<file path="config.mk">
export PLATFORM = ihp-sg13g2
export DESIGN_NAME = inv_permute_stream
export DESIGN_NICKNAME = d
export VERILOG_FILES = /design/src/rtl/inv_permute_stream_pkg.sv /design/src/rtl/inv_permute_stream_inv_swap.sv /design/src/rtl/inv_permute_stream.sv
export SDC_FILE = /design/constraint.sdc
export NUM_CORES = 1
export LEC_CHECK = 0
export BUFFER_PORTS_ARGS = -buffer_cell sg13g2_buf_1
export CORE_MARGIN = 22
export CORE_UTILIZATION = 50
export DETAILED_ROUTE_END_ITERATION = 12
export PLACE_DENSITY = 0.82
export SETUP_SLACK_MARGIN = 0.5
export SYNTH_ARGS = -nofsm -noshare
export SYNTH_HDL_FRONTEND = slang
export SYNTH_SLANG_ARGS = --single-unit
</file>
<file path="constraint.sdc">
create_clock -name clk -period 1.1 [get_ports clk]
set_input_delay 0.055 -clock clk [delete_from_list [all_inputs] [get_ports clk]]
set_output_delay 0.055 -clock clk [all_outputs]
set_load 0.02 [all_outputs]
</file>
<file path="src/rtl/inv_permute_stream_pkg.sv">
// Shared definitions for the permute / inverse-permute stream blocks.
//   LINES  : slice lines per frame
//   WIDTH  : bits per slice line (fixed 5x5 lane grid)
//   CNT_W  : frame counter width, wide enough to hold LINES itself
//   idx()  : lane (x,y) -> bit index within a line
//   state_e: control FSM states
package inv_permute_stream_pkg;

    localparam int unsigned LINES = 64;
    localparam int unsigned WIDTH = 25;
    localparam int unsigned CNT_W = $clog2(LINES) + 1;

    typedef enum logic [1:0] {
        StIdle,
        StRun,
        StDrain,
        StDone
    } state_e;

    function automatic int unsigned idx(input int unsigned x, input int unsigned y);
        return 5 * y + x;
    endfunction

endpackage

</file>
<file path="src/rtl/inv_permute_stream_inv_swap.sv">
// inv_swap: purely combinational inverse lane permutation of one 25-bit slice line.
// Undoes the encoder map (x,y) -> (y, 2x+3y mod 5).
// Ports:
//   din  : permuted line, bit index 5*y+x
//   dout : restored line, dout[5*y+x] = din[5*((2x+3y) mod 5) + y]
module inv_swap
    import inv_permute_stream_pkg::*;
(
    input  logic [WIDTH-1:0] din,
    output logic [WIDTH-1:0] dout
);

    for (genvar y = 0; y < 5; y++) begin : g_row
        for (genvar x = 0; x < 5; x++) begin : g_col
            localparam int unsigned Dst = idx(x, y);
            localparam int unsigned Src = idx(y, (2 * x + 3 * y) % 5);
            assign dout[Dst] = din[Src];
        end
    end

endmodule

</file>
<file path="src/rtl/inv_permute_stream.sv">
// inv_permute_stream: consumes a frame of LINES permuted slice lines and emits each one with
// the inverse lane permutation applied, through a one-deep registered output stage.
// Optional feature macro: INV_PERMUTE_BYPASS_EN adds a per-line bypass input.
// Ports:
//   clk, rst    : clock, asynchronous active-high reset
//   start       : frame start pulse (only honoured in idle)
//   in_valid    : line_in valid          in_ready  : line accepted this cycle
//   line_in     : permuted line          line_out  : inverse-permuted line
//   out_valid   : line_out valid         out_ready : downstream accepts line_out
//   bypass      : (macro only) register the accepted line unchanged
//   cnt_value   : lines emitted in the current frame
//   busy        : FSM not idle           done      : one-cycle end-of-frame pulse
module inv_permute_stream
    import inv_permute_stream_pkg::*;
(
    input  logic             clk,
    input  logic             rst,
    input  logic             start,
    input  logic             in_valid,
    output logic             in_ready,
    input  logic [WIDTH-1:0] line_in,
`ifdef INV_PERMUTE_BYPASS_EN
    input  logic             bypass,
`endif
    output logic             out_valid,
    input  logic             out_ready,
    output logic [WIDTH-1:0] line_out,
    output logic [CNT_W-1:0] cnt_value,
    output logic             busy,
    output logic             done
);

    localparam logic [CNT_W-1:0] CntMax  = CNT_W'(LINES);
    localparam logic [CNT_W-1:0] CntLast = CNT_W'(LINES - 1);

    state_e           state_q, state_d;
    logic [CNT_W-1:0] in_cnt_q, in_cnt_d;
    logic [CNT_W-1:0] out_cnt_q, out_cnt_d;
    logic             out_valid_q, out_valid_d;
    logic [WIDTH-1:0] line_q, line_d;
    logic [WIDTH-1:0] swapped;
    logic [WIDTH-1:0] next_line;
    logic             in_room;
    logic             accept;
    logic             emit;

    inv_swap u_inv_swap (
        .din  (line_in),
        .dout (swapped)
    );

`ifdef INV_PERMUTE_BYPASS_EN
    assign next_line = bypass ? line_in : swapped;
`else
    assign next_line = swapped;
`endif

    assign in_room  = in_cnt_q < CntMax;
    assign emit     = out_valid_q && out_ready;
    // The output register may take a new line whenever it is empty or emptying this cycle.
    assign in_ready = (state_q == StRun) && in_room && (!out_valid_q || out_ready);
    assign accept   = in_valid && in_ready;

    always_comb begin
        state_d = state_q;
        unique case (state_q)
            StIdle:  if (start) state_d = StRun;
            StRun:   if (!in_room) state_d = StDrain;
            // The last line may already have left while still in RUN.
            StDrain: if ((out_cnt_q == CntMax) || (emit && (out_cnt_q == CntLast))) begin
                state_d = StDone;
            end
            StDone:  state_d = StIdle;
            default: state_d = StIdle;
        endcase
    end

    always_comb begin
        in_cnt_d  = in_cnt_q;
        out_cnt_d = out_cnt_q;
        if (state_q == StDone) begin
            // Leaving DONE always enters IDLE, so clear here.
            in_cnt_d  = '0;
            out_cnt_d = '0;
        end else begin
            if (accept) in_cnt_d = in_cnt_q + 1'b1;
            if (emit) out_cnt_d = out_cnt_q + 1'b1;
        end
    end

    always_comb begin
        out_valid_d = out_valid_q;
        line_d      = line_q;
        if (accept) begin
            out_valid_d = 1'b1;
            line_d      = next_line;
        end else if (emit) begin
            out_valid_d = 1'b0;
        end
    end

    always_ff @(posedge clk or posedge rst) begin
        if (rst) begin
            state_q     <= StIdle;
            in_cnt_q    <= '0;
            out_cnt_q   <= '0;
            out_valid_q <= 1'b0;
            line_q      <= '0;
        end else begin
            state_q     <= state_d;
            in_cnt_q    <= in_cnt_d;
            out_cnt_q   <= out_cnt_d;
            out_valid_q <= out_valid_d;
            line_q      <= line_d;
        end
    end

    assign out_valid = out_valid_q;
    assign line_out  = line_q;
    assign cnt_value = out_cnt_q;
    assign busy      = state_q != StIdle;
    assign done      = state_q == StDone;

endmodule

</file>
==> results.toml, run 1 <==
[sta]
tns_ns = 0
final-hold-violation-count = 0
relSlewSlack_pct = 89.9
drv_fanout = 0
final.setup_skew_ns = 0.0101
rsz0062_at_grt = "yes"
tightestPinTransition_ns = 0.254
fmax_ghz = 0.973
finalMaxSlewViolations = 0
finalCritPeriodShare_pct = 93.5
fin_crit_ns = 1.03
finalSetupViolCount = 0

[synthesis]
synth_top_area_share_pct = 63.0
synth_cell_type_count = 26
ys_seq_area_share_pct = 63.0
syn-num-nets = 172
avgSynthCellArea_um2 = 23.0
synth_seq_cells = 42
synth_top_area_cell = "dfrbpq_1"
synth_warnings = 1
syn_inst = 142
synth_area_um2 = 3270
ys_top_cells_by_area = "dfrbpq_1 63%, mux2_1 14%, nor2_1 2.2%"

[drt]
drt_iter0_drc = 142
ant_nets = 0
dr.pass1.iters = 4
vias_per_cell = 6.05
drt-total-wl_um = 9620
wl_metal4_um = 979
wl_metal3_um = 3630
vias = 1742
routedWlPerCell_um = 33.4
wl_metal2_um = 5010
drcViolationCount = 0

[setup_path]
setup.worst_path.class = "reg2reg"
end_kind = "flop"
critPathSlowestCell = "dfrbpq_2"
required_ns = 1.20
slowest_delay_ns = 0.21
crit_family = "buffers and inverters"
arrival_ns = 1.13
cp_num_buf_inv = 2
crit_path_start_kind = "flop"
worstPathCellList = "nor2_2, nand4_1, buf_4, buf_1, o21ai_1, a21oi_1"
crit_fanout = 7

[clocking]
cts_made_buffers = 9
cts_sinks = 42
cts_max_level = 3
clock_latency_ns = 0.22
clk_pin_slew_ns = 0.05
cts_buffer_depth = 2
root_buffer = "buf_4"
cts_tree = "done"

[status]
status = "complete, no violations"

[placed_design]
placed_cell_area_um2 = 3790
portBuffers = 65
dp_cells = 215
dp_hpwl_um = 4700
place_congestion = 0.557

[global_route]
grt_usage_pct = 6.07
grt-ovfl-total = 0
first_global_vias = 1507
grt_pass1_wl_um = 10300
antenna_found_initial = 0
grt_max_degree = 9

[pwr]
power_uw = 7760
power_density_nw_per_um2 = 1460
power.leakage_uw = 0.139
ir_worst_vdd_uv = 12900

[floorplanning]
core-area_um2 = 6400
die-width_um = 125
placementRows = 21
die_area_um2 = 15600
taps = 0
start_util_pct = 51.0
die_h_um = 125
ios = 66

[cells_and_area]
diodes = 0
drive_gt1_share_pct = 37.5
fillers = 167
most-common-layout-cells = "71 x buf_1, 40 x buf_8, 31 x dfrbpq_2"
fin_nets = 313
syn2layout_area_growth_pct = 63.1
layout_commonest_cell = "buf_1"
final_area_um2 = 5330
fin_cells = 288

[worst_hold_path]
hp-class = "in2reg"

[flow_run]
drv_cap = 0
-- registers in the layout, summed over array words and instances (netlist names) --
register and count:
line_out 25, cnt_value 7, in_cnt_q 7, state_q 2
out_valid 1
-- metrics by stage --
stage	utilization (%)	worst slack, ns	hold WS, ns
after floorplan	-	0.175	0.174
after global placement	59.2	0.133	0.245
after detailed placement	59.2	0.110	0.246
after CTS	68.0	0.179	0.00461
after global routing	83.3	0.0178	0.00624
final	83.3	0.0720	0.0225
-- report_power, final --
group	internal, uW	switching (uW)
registers	3070	414
logic	2220	1360
clock network	328	362
total	5620	2140
-- metal layers --
layer   GRT usage, %  part of all wire, %
Metal5             0                    0
Metal4             0                   10
Metal3          9.14                   38
Metal2          16.0                   52
-- what timing repair did --
action,CTS,global route
pin swaps,14,12
hold endpoints to repair,0,9
setup buffers,27,21
hold buffers,0,9
resized for setup,60,82
endpoints found under the setup margin,75,78
-- cell usage after synthesis --
library cell and n:
buf_4 3, nand4_1 5, nor2b_1 1, nand2b_1 4, nor2_1 10, nand2_1 6
nor4_1 1, or3_1 2, nand3_1 5, mux2_1 25, a221oi_1 1, xor2_1 5
and4_1 2, dfrbpq_1 42, nor3_1 3, nand3b_1 1, buf_8 1, and4_2 1
buf_1 1, or4_1 1, xnor2_1 3, o21ai_1 5, or2_1 2, a21oi_1 6
and2_1 1, inv_1 5
-- worst paths after layout --
path	startpoint	end	slack, ns	depth (start not counted)
worst min-delay path	line_in[6]	line_out[9]	0.02	2
worst max-delay path	state_q[1]	in_cnt_q[1]	0.07	6
worst min register to register	cnt_value[6]	cnt_value[6]	0.31	2
min in group asynchronous	rst	line_out[3]	0.07	2
max in group asynchronous	rst	cnt_value[5]	0.62	4
worst max register to register	state_q[1]	in_cnt_q[1]	0.07	6
-- cells by family after synthesis --
family                    share of synthesized area [%]
muxes                                              13.9
and+or+nand+nor                                    13.0
DFF                                                63.0
AOI/OAI and AO/OA                                  3.50
buffers and inverters                              3.11
xor gates and xnor gates                           3.55
-- area by class of cell --
class	count	area (um2)	area share, %
timing repair buffer	135	1860	34.9
sequential	42	2110	39.7
clock buffer	10	138	2.59
multi-input combinational	90	1150	21.6
clock inverter	6	32.7	0.613
inverter	5	38.1	0.715
-- worst reg2reg max path, stage by stage (launching register included) --
cell and delay (ns):
dfrbpq_2 0.21, nor2_2 0.07, nand4_1 0.14, buf_4 0.16, buf_1 0.09, o21ai_1 0.15
a21oi_1 0.09
Note: power is estimated with default switching activity, not from simulation.
==> inputs of run 2 (changes only) <==
==> constraint.sdc (replaced) <==
create_clock -name clk -period 1.1 [get_ports clk]
set_input_delay 0.055 -clock clk [delete_from_list [all_inputs] [get_ports clk]]
set_output_delay 0.055 -clock clk [all_outputs]
set_load 0.005 [all_outputs]
==> results.toml, run 2 (synthesized netlist as in run 1, its figures left out) <==
[setup_path]
crit_path_start_kind = "flop"
setup.worst_path.class = "reg2reg"
rrSetupSlack_ns = 0.15
crit_fanout = 5
r2r-end = "state_q[0]"
end_kind = "flop"
arrival_ns = 1.04
required_ns = 1.19
r2r_cells = 4
r2r_start = "cnt_value[2]"

[pwr]
power.leakage_uw = 0.149
power_density_nw_per_um2 = 1290
p_clk_share_pct = 11.0
p_seq_share_pct = 54.7
switching_share_pct = 23.3
power.net_switching_uw = 1410
ir_worst_vdd_uv = 12300
p_int_uw = 4660
power_frac_comb_pct = 34.3

[cells_and_area]
fin_nets = 301
most-common-layout-cells = "75 x buf_1, 25 x mux2_1, 23 x dfrbpq_1"
fin_cells = 276
fillers = 250
layout_commonest_cell = "buf_1"
drive_gt1_share_pct = 25.0
syn2layout_area_growth_pct = 44.3
largest_reg_flops = 25
diodes = 0

[drt]
drcViolationCount = 0
dr.pass1.iters = 4
drt_iter0_drc = 66
drt-total-wl_um = 7280
vias = 1536
vias_per_cell = 5.57
routedWlPerCell_um = 26.4
ant_nets = 0

[sta]
drv_fanout = 0
timing.final.ws_setup_ns = 0.152
finalSetupViolCount = 0
fmax_ghz = 1.05
final.setup_skew_ns = 0.00312
fin_crit_ns = 0.948
final-hold-violation-count = 0
finalMaxSlewViolations = 0
finalCritPeriodShare_pct = 86.2
relSlewSlack_pct = 90.3
rsz0062_at_grt = "yes"
tightestPinTransition_ns = 0.244
tns_ns = 0

[placed_design]
place_congestion = 0.551
portBuffers = 65
place_ws_ns = 0.147
dp_cells = 215
dp_hpwl_um = 4820

[clocking]
cts_made_buffers = 9
clk_pin_slew_ns = 0.04
clock_latency_ns = 0.23
root_buffer = "buf_4"
cts_tree = "done"
cts_buffer_depth = 2
cts_max_level = 3
cts_sinks = 42

[status]
status = "complete, no violations"

[flow_run]
drv_cap = 0

[global_route]
grt_pass1_wl_um = 10100
grt_max_degree = 9
grt_usage_pct = 6.07
antenna_found_initial = 0
grt-ovfl-total = 0
first_global_vias = 1486

[floorplanning]
die_h_um = 125
taps = 0
start_util_pct = 51.0
die_area_um2 = 15600
placementRows = 21
die-width_um = 125
ios = 66
core-area_um2 = 6400

[worst_hold_path]
hold_path_depth = 2
hold_end = "line_out[14]"
hp-class = "in2reg"
holdCritStartpoint = "line_in[22]"
-- run 2: cell count changes in the layout (fill, tap and decap cells not counted), sizes merged --
| cell | change |
|---|---|
| buf | -21 |
| dlygate4sd3 | +9 |
-- run 2: what timing repair did --
item | CTS | global route
hold buffers | 0 | 18
setup buffers | 12 | 15
endpoints found under the setup margin | 48 | 71
pin swaps | 7 | 4
resized for setup | 18 | 36
hold endpoints to repair | 0 | 18
-- run 2: power by group through the flow --
| stage | registers (uW) | logic, uW | clock network (uW) |
|---|---|---|---|
| CTS | 3290 | 1750 | 682 |
| global route | 3380 | 2260 | 756 |
| finish | 3320 | 2080 | 666 |
| global placement | 3300 | 1460 | 0 |
| detailed placement | 3320 | 1490 | 0 |
| floorplan | 3280 | 1100 | 0 |
-- run 2: layout make-up --
type                       instances  area (um2)  area share [%]
sequential                        42        2090            44.4
timing repair buffer             123        1270            27.0
multi-input combinational         90        1140            24.2
clock buffer                      10         138            2.93
inverter                           5        34.5           0.731
clock inverter                     6        32.7           0.693
-- run 2: worst max-delay path by stage --
stage	slack (ns)	cells after the start	from	end
after floorplan	0.22	4	cnt_value[0]	state_q[0]
after global placement	0.18	5	out_valid	line_out[18]
after detailed placement	0.15	6	out_ready	in_cnt_q[4]
after CTS	0.21	4	out_valid	state_q[0]
after global routing	0.07	4	cnt_value[2]	state_q[0]
final	0.15	4	cnt_value[2]	state_q[0]
-- run 2: metrics by stage --
step / hold WS (ns) / utilization, % / total power [uW] / area (um2)
2_1_floorplan: 0.174 / - / 4370 / 3370
3_3_place_gp: 0.245 / 59.6 / 4760 / 3810
3_5_place_dp: 0.246 / 59.6 / 4800 / 3810
4_1_cts: 0.000994 / 65.3 / 5720 / 4180
5_1_grt: -0.00689 / 73.6 / 6400 / 4710
6_report: 0.0118 / 73.6 / 6070 / 4710
-- run 2: routing by layer --
metal / GRT usage [%] / wire [um]
Metal2: 15.7 / 4070
Metal3: 9.39 / 3020
Metal4: 0 / 178
Metal5: 0 / 5
-- run 2: worst max-delay path, cell delays in order (launching register included) --
cell and delay (ns):
dfrbpq_1 0.24, and2_1 0.15, nand4_1 0.17, nand2b_1 0.13, a221oi_1 0.12
==> inputs of run 3 (changes only) <==
==> constraint.sdc (replaced) <==
create_clock -name clk -period 1.1 [get_ports clk]
set_input_delay 0.11 -clock clk [delete_from_list [all_inputs] [get_ports clk]]
set_output_delay 0.11 -clock clk [all_outputs]
set_load 0.005 [all_outputs]
==> results.toml, run 3 (synthesized netlist as in run 1, its figures left out) <==
[status]
status = "complete, no violations"

[sta]
tightestPinTransition_ns = 0.223
fmax_ghz = 1.05
tns_ns = 0
finalMaxSlewViolations = 0
rsz0062_at_grt = "yes"
relSlewSlack_pct = 91.1
finalSetupViolCount = 0
drv_fanout = 0
final-hold-violation-count = 0
timing.final.ws_setup_ns = 0.149
final.setup_skew_ns = 0.00638
fin_crit_ns = 0.951
finalCritPeriodShare_pct = 86.5

[worst_hold_path]
hp-class = "in2reg"
hold_end = "line_out[2]"
holdCritStartpoint = "line_in[20]"
hold_path_depth = 2

[clocking]
cts_made_buffers = 9
cts_tree = "done"
cts_sinks = 42
clk_pin_slew_ns = 0.05
root_buffer = "buf_4"
cts_buffer_depth = 2
clock_latency_ns = 0.23
cts_max_level = 3

[global_route]
antenna_found_initial = 0
first_global_vias = 1526
grt_max_degree = 9
grt_usage_pct = 6.17
grt-ovfl-total = 0
grt_pass1_wl_um = 10200

[cells_and_area]
fin_nets = 309
diodes = 0
fin_util_pct = 73.0
fillers = 273
largest_reg_flops = 25
layout_commonest_cell = "buf_1"
most-common-layout-cells = "81 x buf_1, 41 x buf_2, 25 x mux2_1"
final_area_um2 = 4670
syn2layout_area_growth_pct = 43.0
drive_gt1_share_pct = 32.0

[setup_path]
required_ns = 1.19
setup.worst_path.class = "reg2reg"
r2r-end = "state_q[0]"
end_kind = "flop"
slowest_delay_ns = 0.20
critPathSlowestCell = "dfrbpq_2"
r2r_start = "cnt_value[1]"
r2r_cells = 4
arrival_ns = 1.04
rrSetupSlack_ns = 0.15
worstPathCellList = "and4_2, nand4_1, nand2b_1, a221oi_1"
crit_fanout = 3
crit_path_start_kind = "flop"

[flow_run]
drv_cap = 0

[drt]
drcViolationCount = 0
drt_iter0_drc = 79
vias = 1534
dr.pass1.iters = 4
ant_nets = 0
routedWlPerCell_um = 25.3
vias_per_cell = 5.40
drt-total-wl_um = 7200

[floorplanning]
placementRows = 21
die-width_um = 125
taps = 0
core-area_um2 = 6400
ios = 66
die_h_um = 125
die_area_um2 = 15600
start_util_pct = 51.0

[pwr]
power_density_nw_per_um2 = 1360
ir_worst_vdd_uv = 11800
power_uw = 6340
power.leakage_uw = 0.146

[placed_design]
place_congestion = 0.551
portBuffers = 65
dp_hpwl_um = 4740
placed_cell_area_um2 = 3800
place_ws_ns = 0.107
run 3: worst max-delay path by stage:
stage            startpoint            to  slack (ns)  cells after the start
6_report       cnt_value[1]    state_q[0]        0.15                      4
5_1_grt        cnt_value[0]    state_q[0]        0.07                      4
4_1_cts           out_valid    state_q[0]        0.20                      4
3_5_place_dp      out_ready  line_out[22]        0.11                      6
3_3_place_gp      out_ready   line_out[2]        0.14                      6
2_1_floorplan  cnt_value[0]    state_q[0]        0.22                      4
run 3: final cells by class:
type                    count  area, um2  share of cell area [%]
clock buffers              10        138                    2.95
clock inverters             6       32.7                   0.699
inverters                   5       38.1                   0.816
multi-input cells          90       1150                    24.6
flip-flops and latches     42       2090                    44.8
repair buffers            131       1220                    26.2
run 3: what timing repair did:
action	4_1_cts	5_1_grt
hold buffers	0	0
endpoints found under the setup margin	75	78
resized for setup	56	26
setup buffers	37	16
pin swaps	8	9
run 3: power by group:
part	total [uW]	internal, uW	switching [uW]
clock network	675	327	348
registers	3300	3030	265
logic	2360	1490	877
total	6340	4840	1490
run 3: through the flow:
step	instances	hold slack (ns)
finish	284	0.0659
global route	284	0.0355
CTS	268	0.0562
detailed placement	215	0.293
global placement	215	0.289
floorplan	142	0.229
run 3: routing by layer:
metal / vias to the layer above / wire [um] / GRT usage [%]
Metal1: 815 / - / -
Metal4: 0 / 221 / 0
Metal2: 685 / 3980 / 16.1
Metal5: - / 0 / 0
Metal3: 34 / 3000 / 9.41
run 3: worst max-delay path, delay by kind of cell, from the launching register on:
family / cells / cell delay, ns
AOI/OAI and AO/OA: 1 / 0.14
and+or+nand+nor: 3 / 0.48
DFF: 1 / 0.20
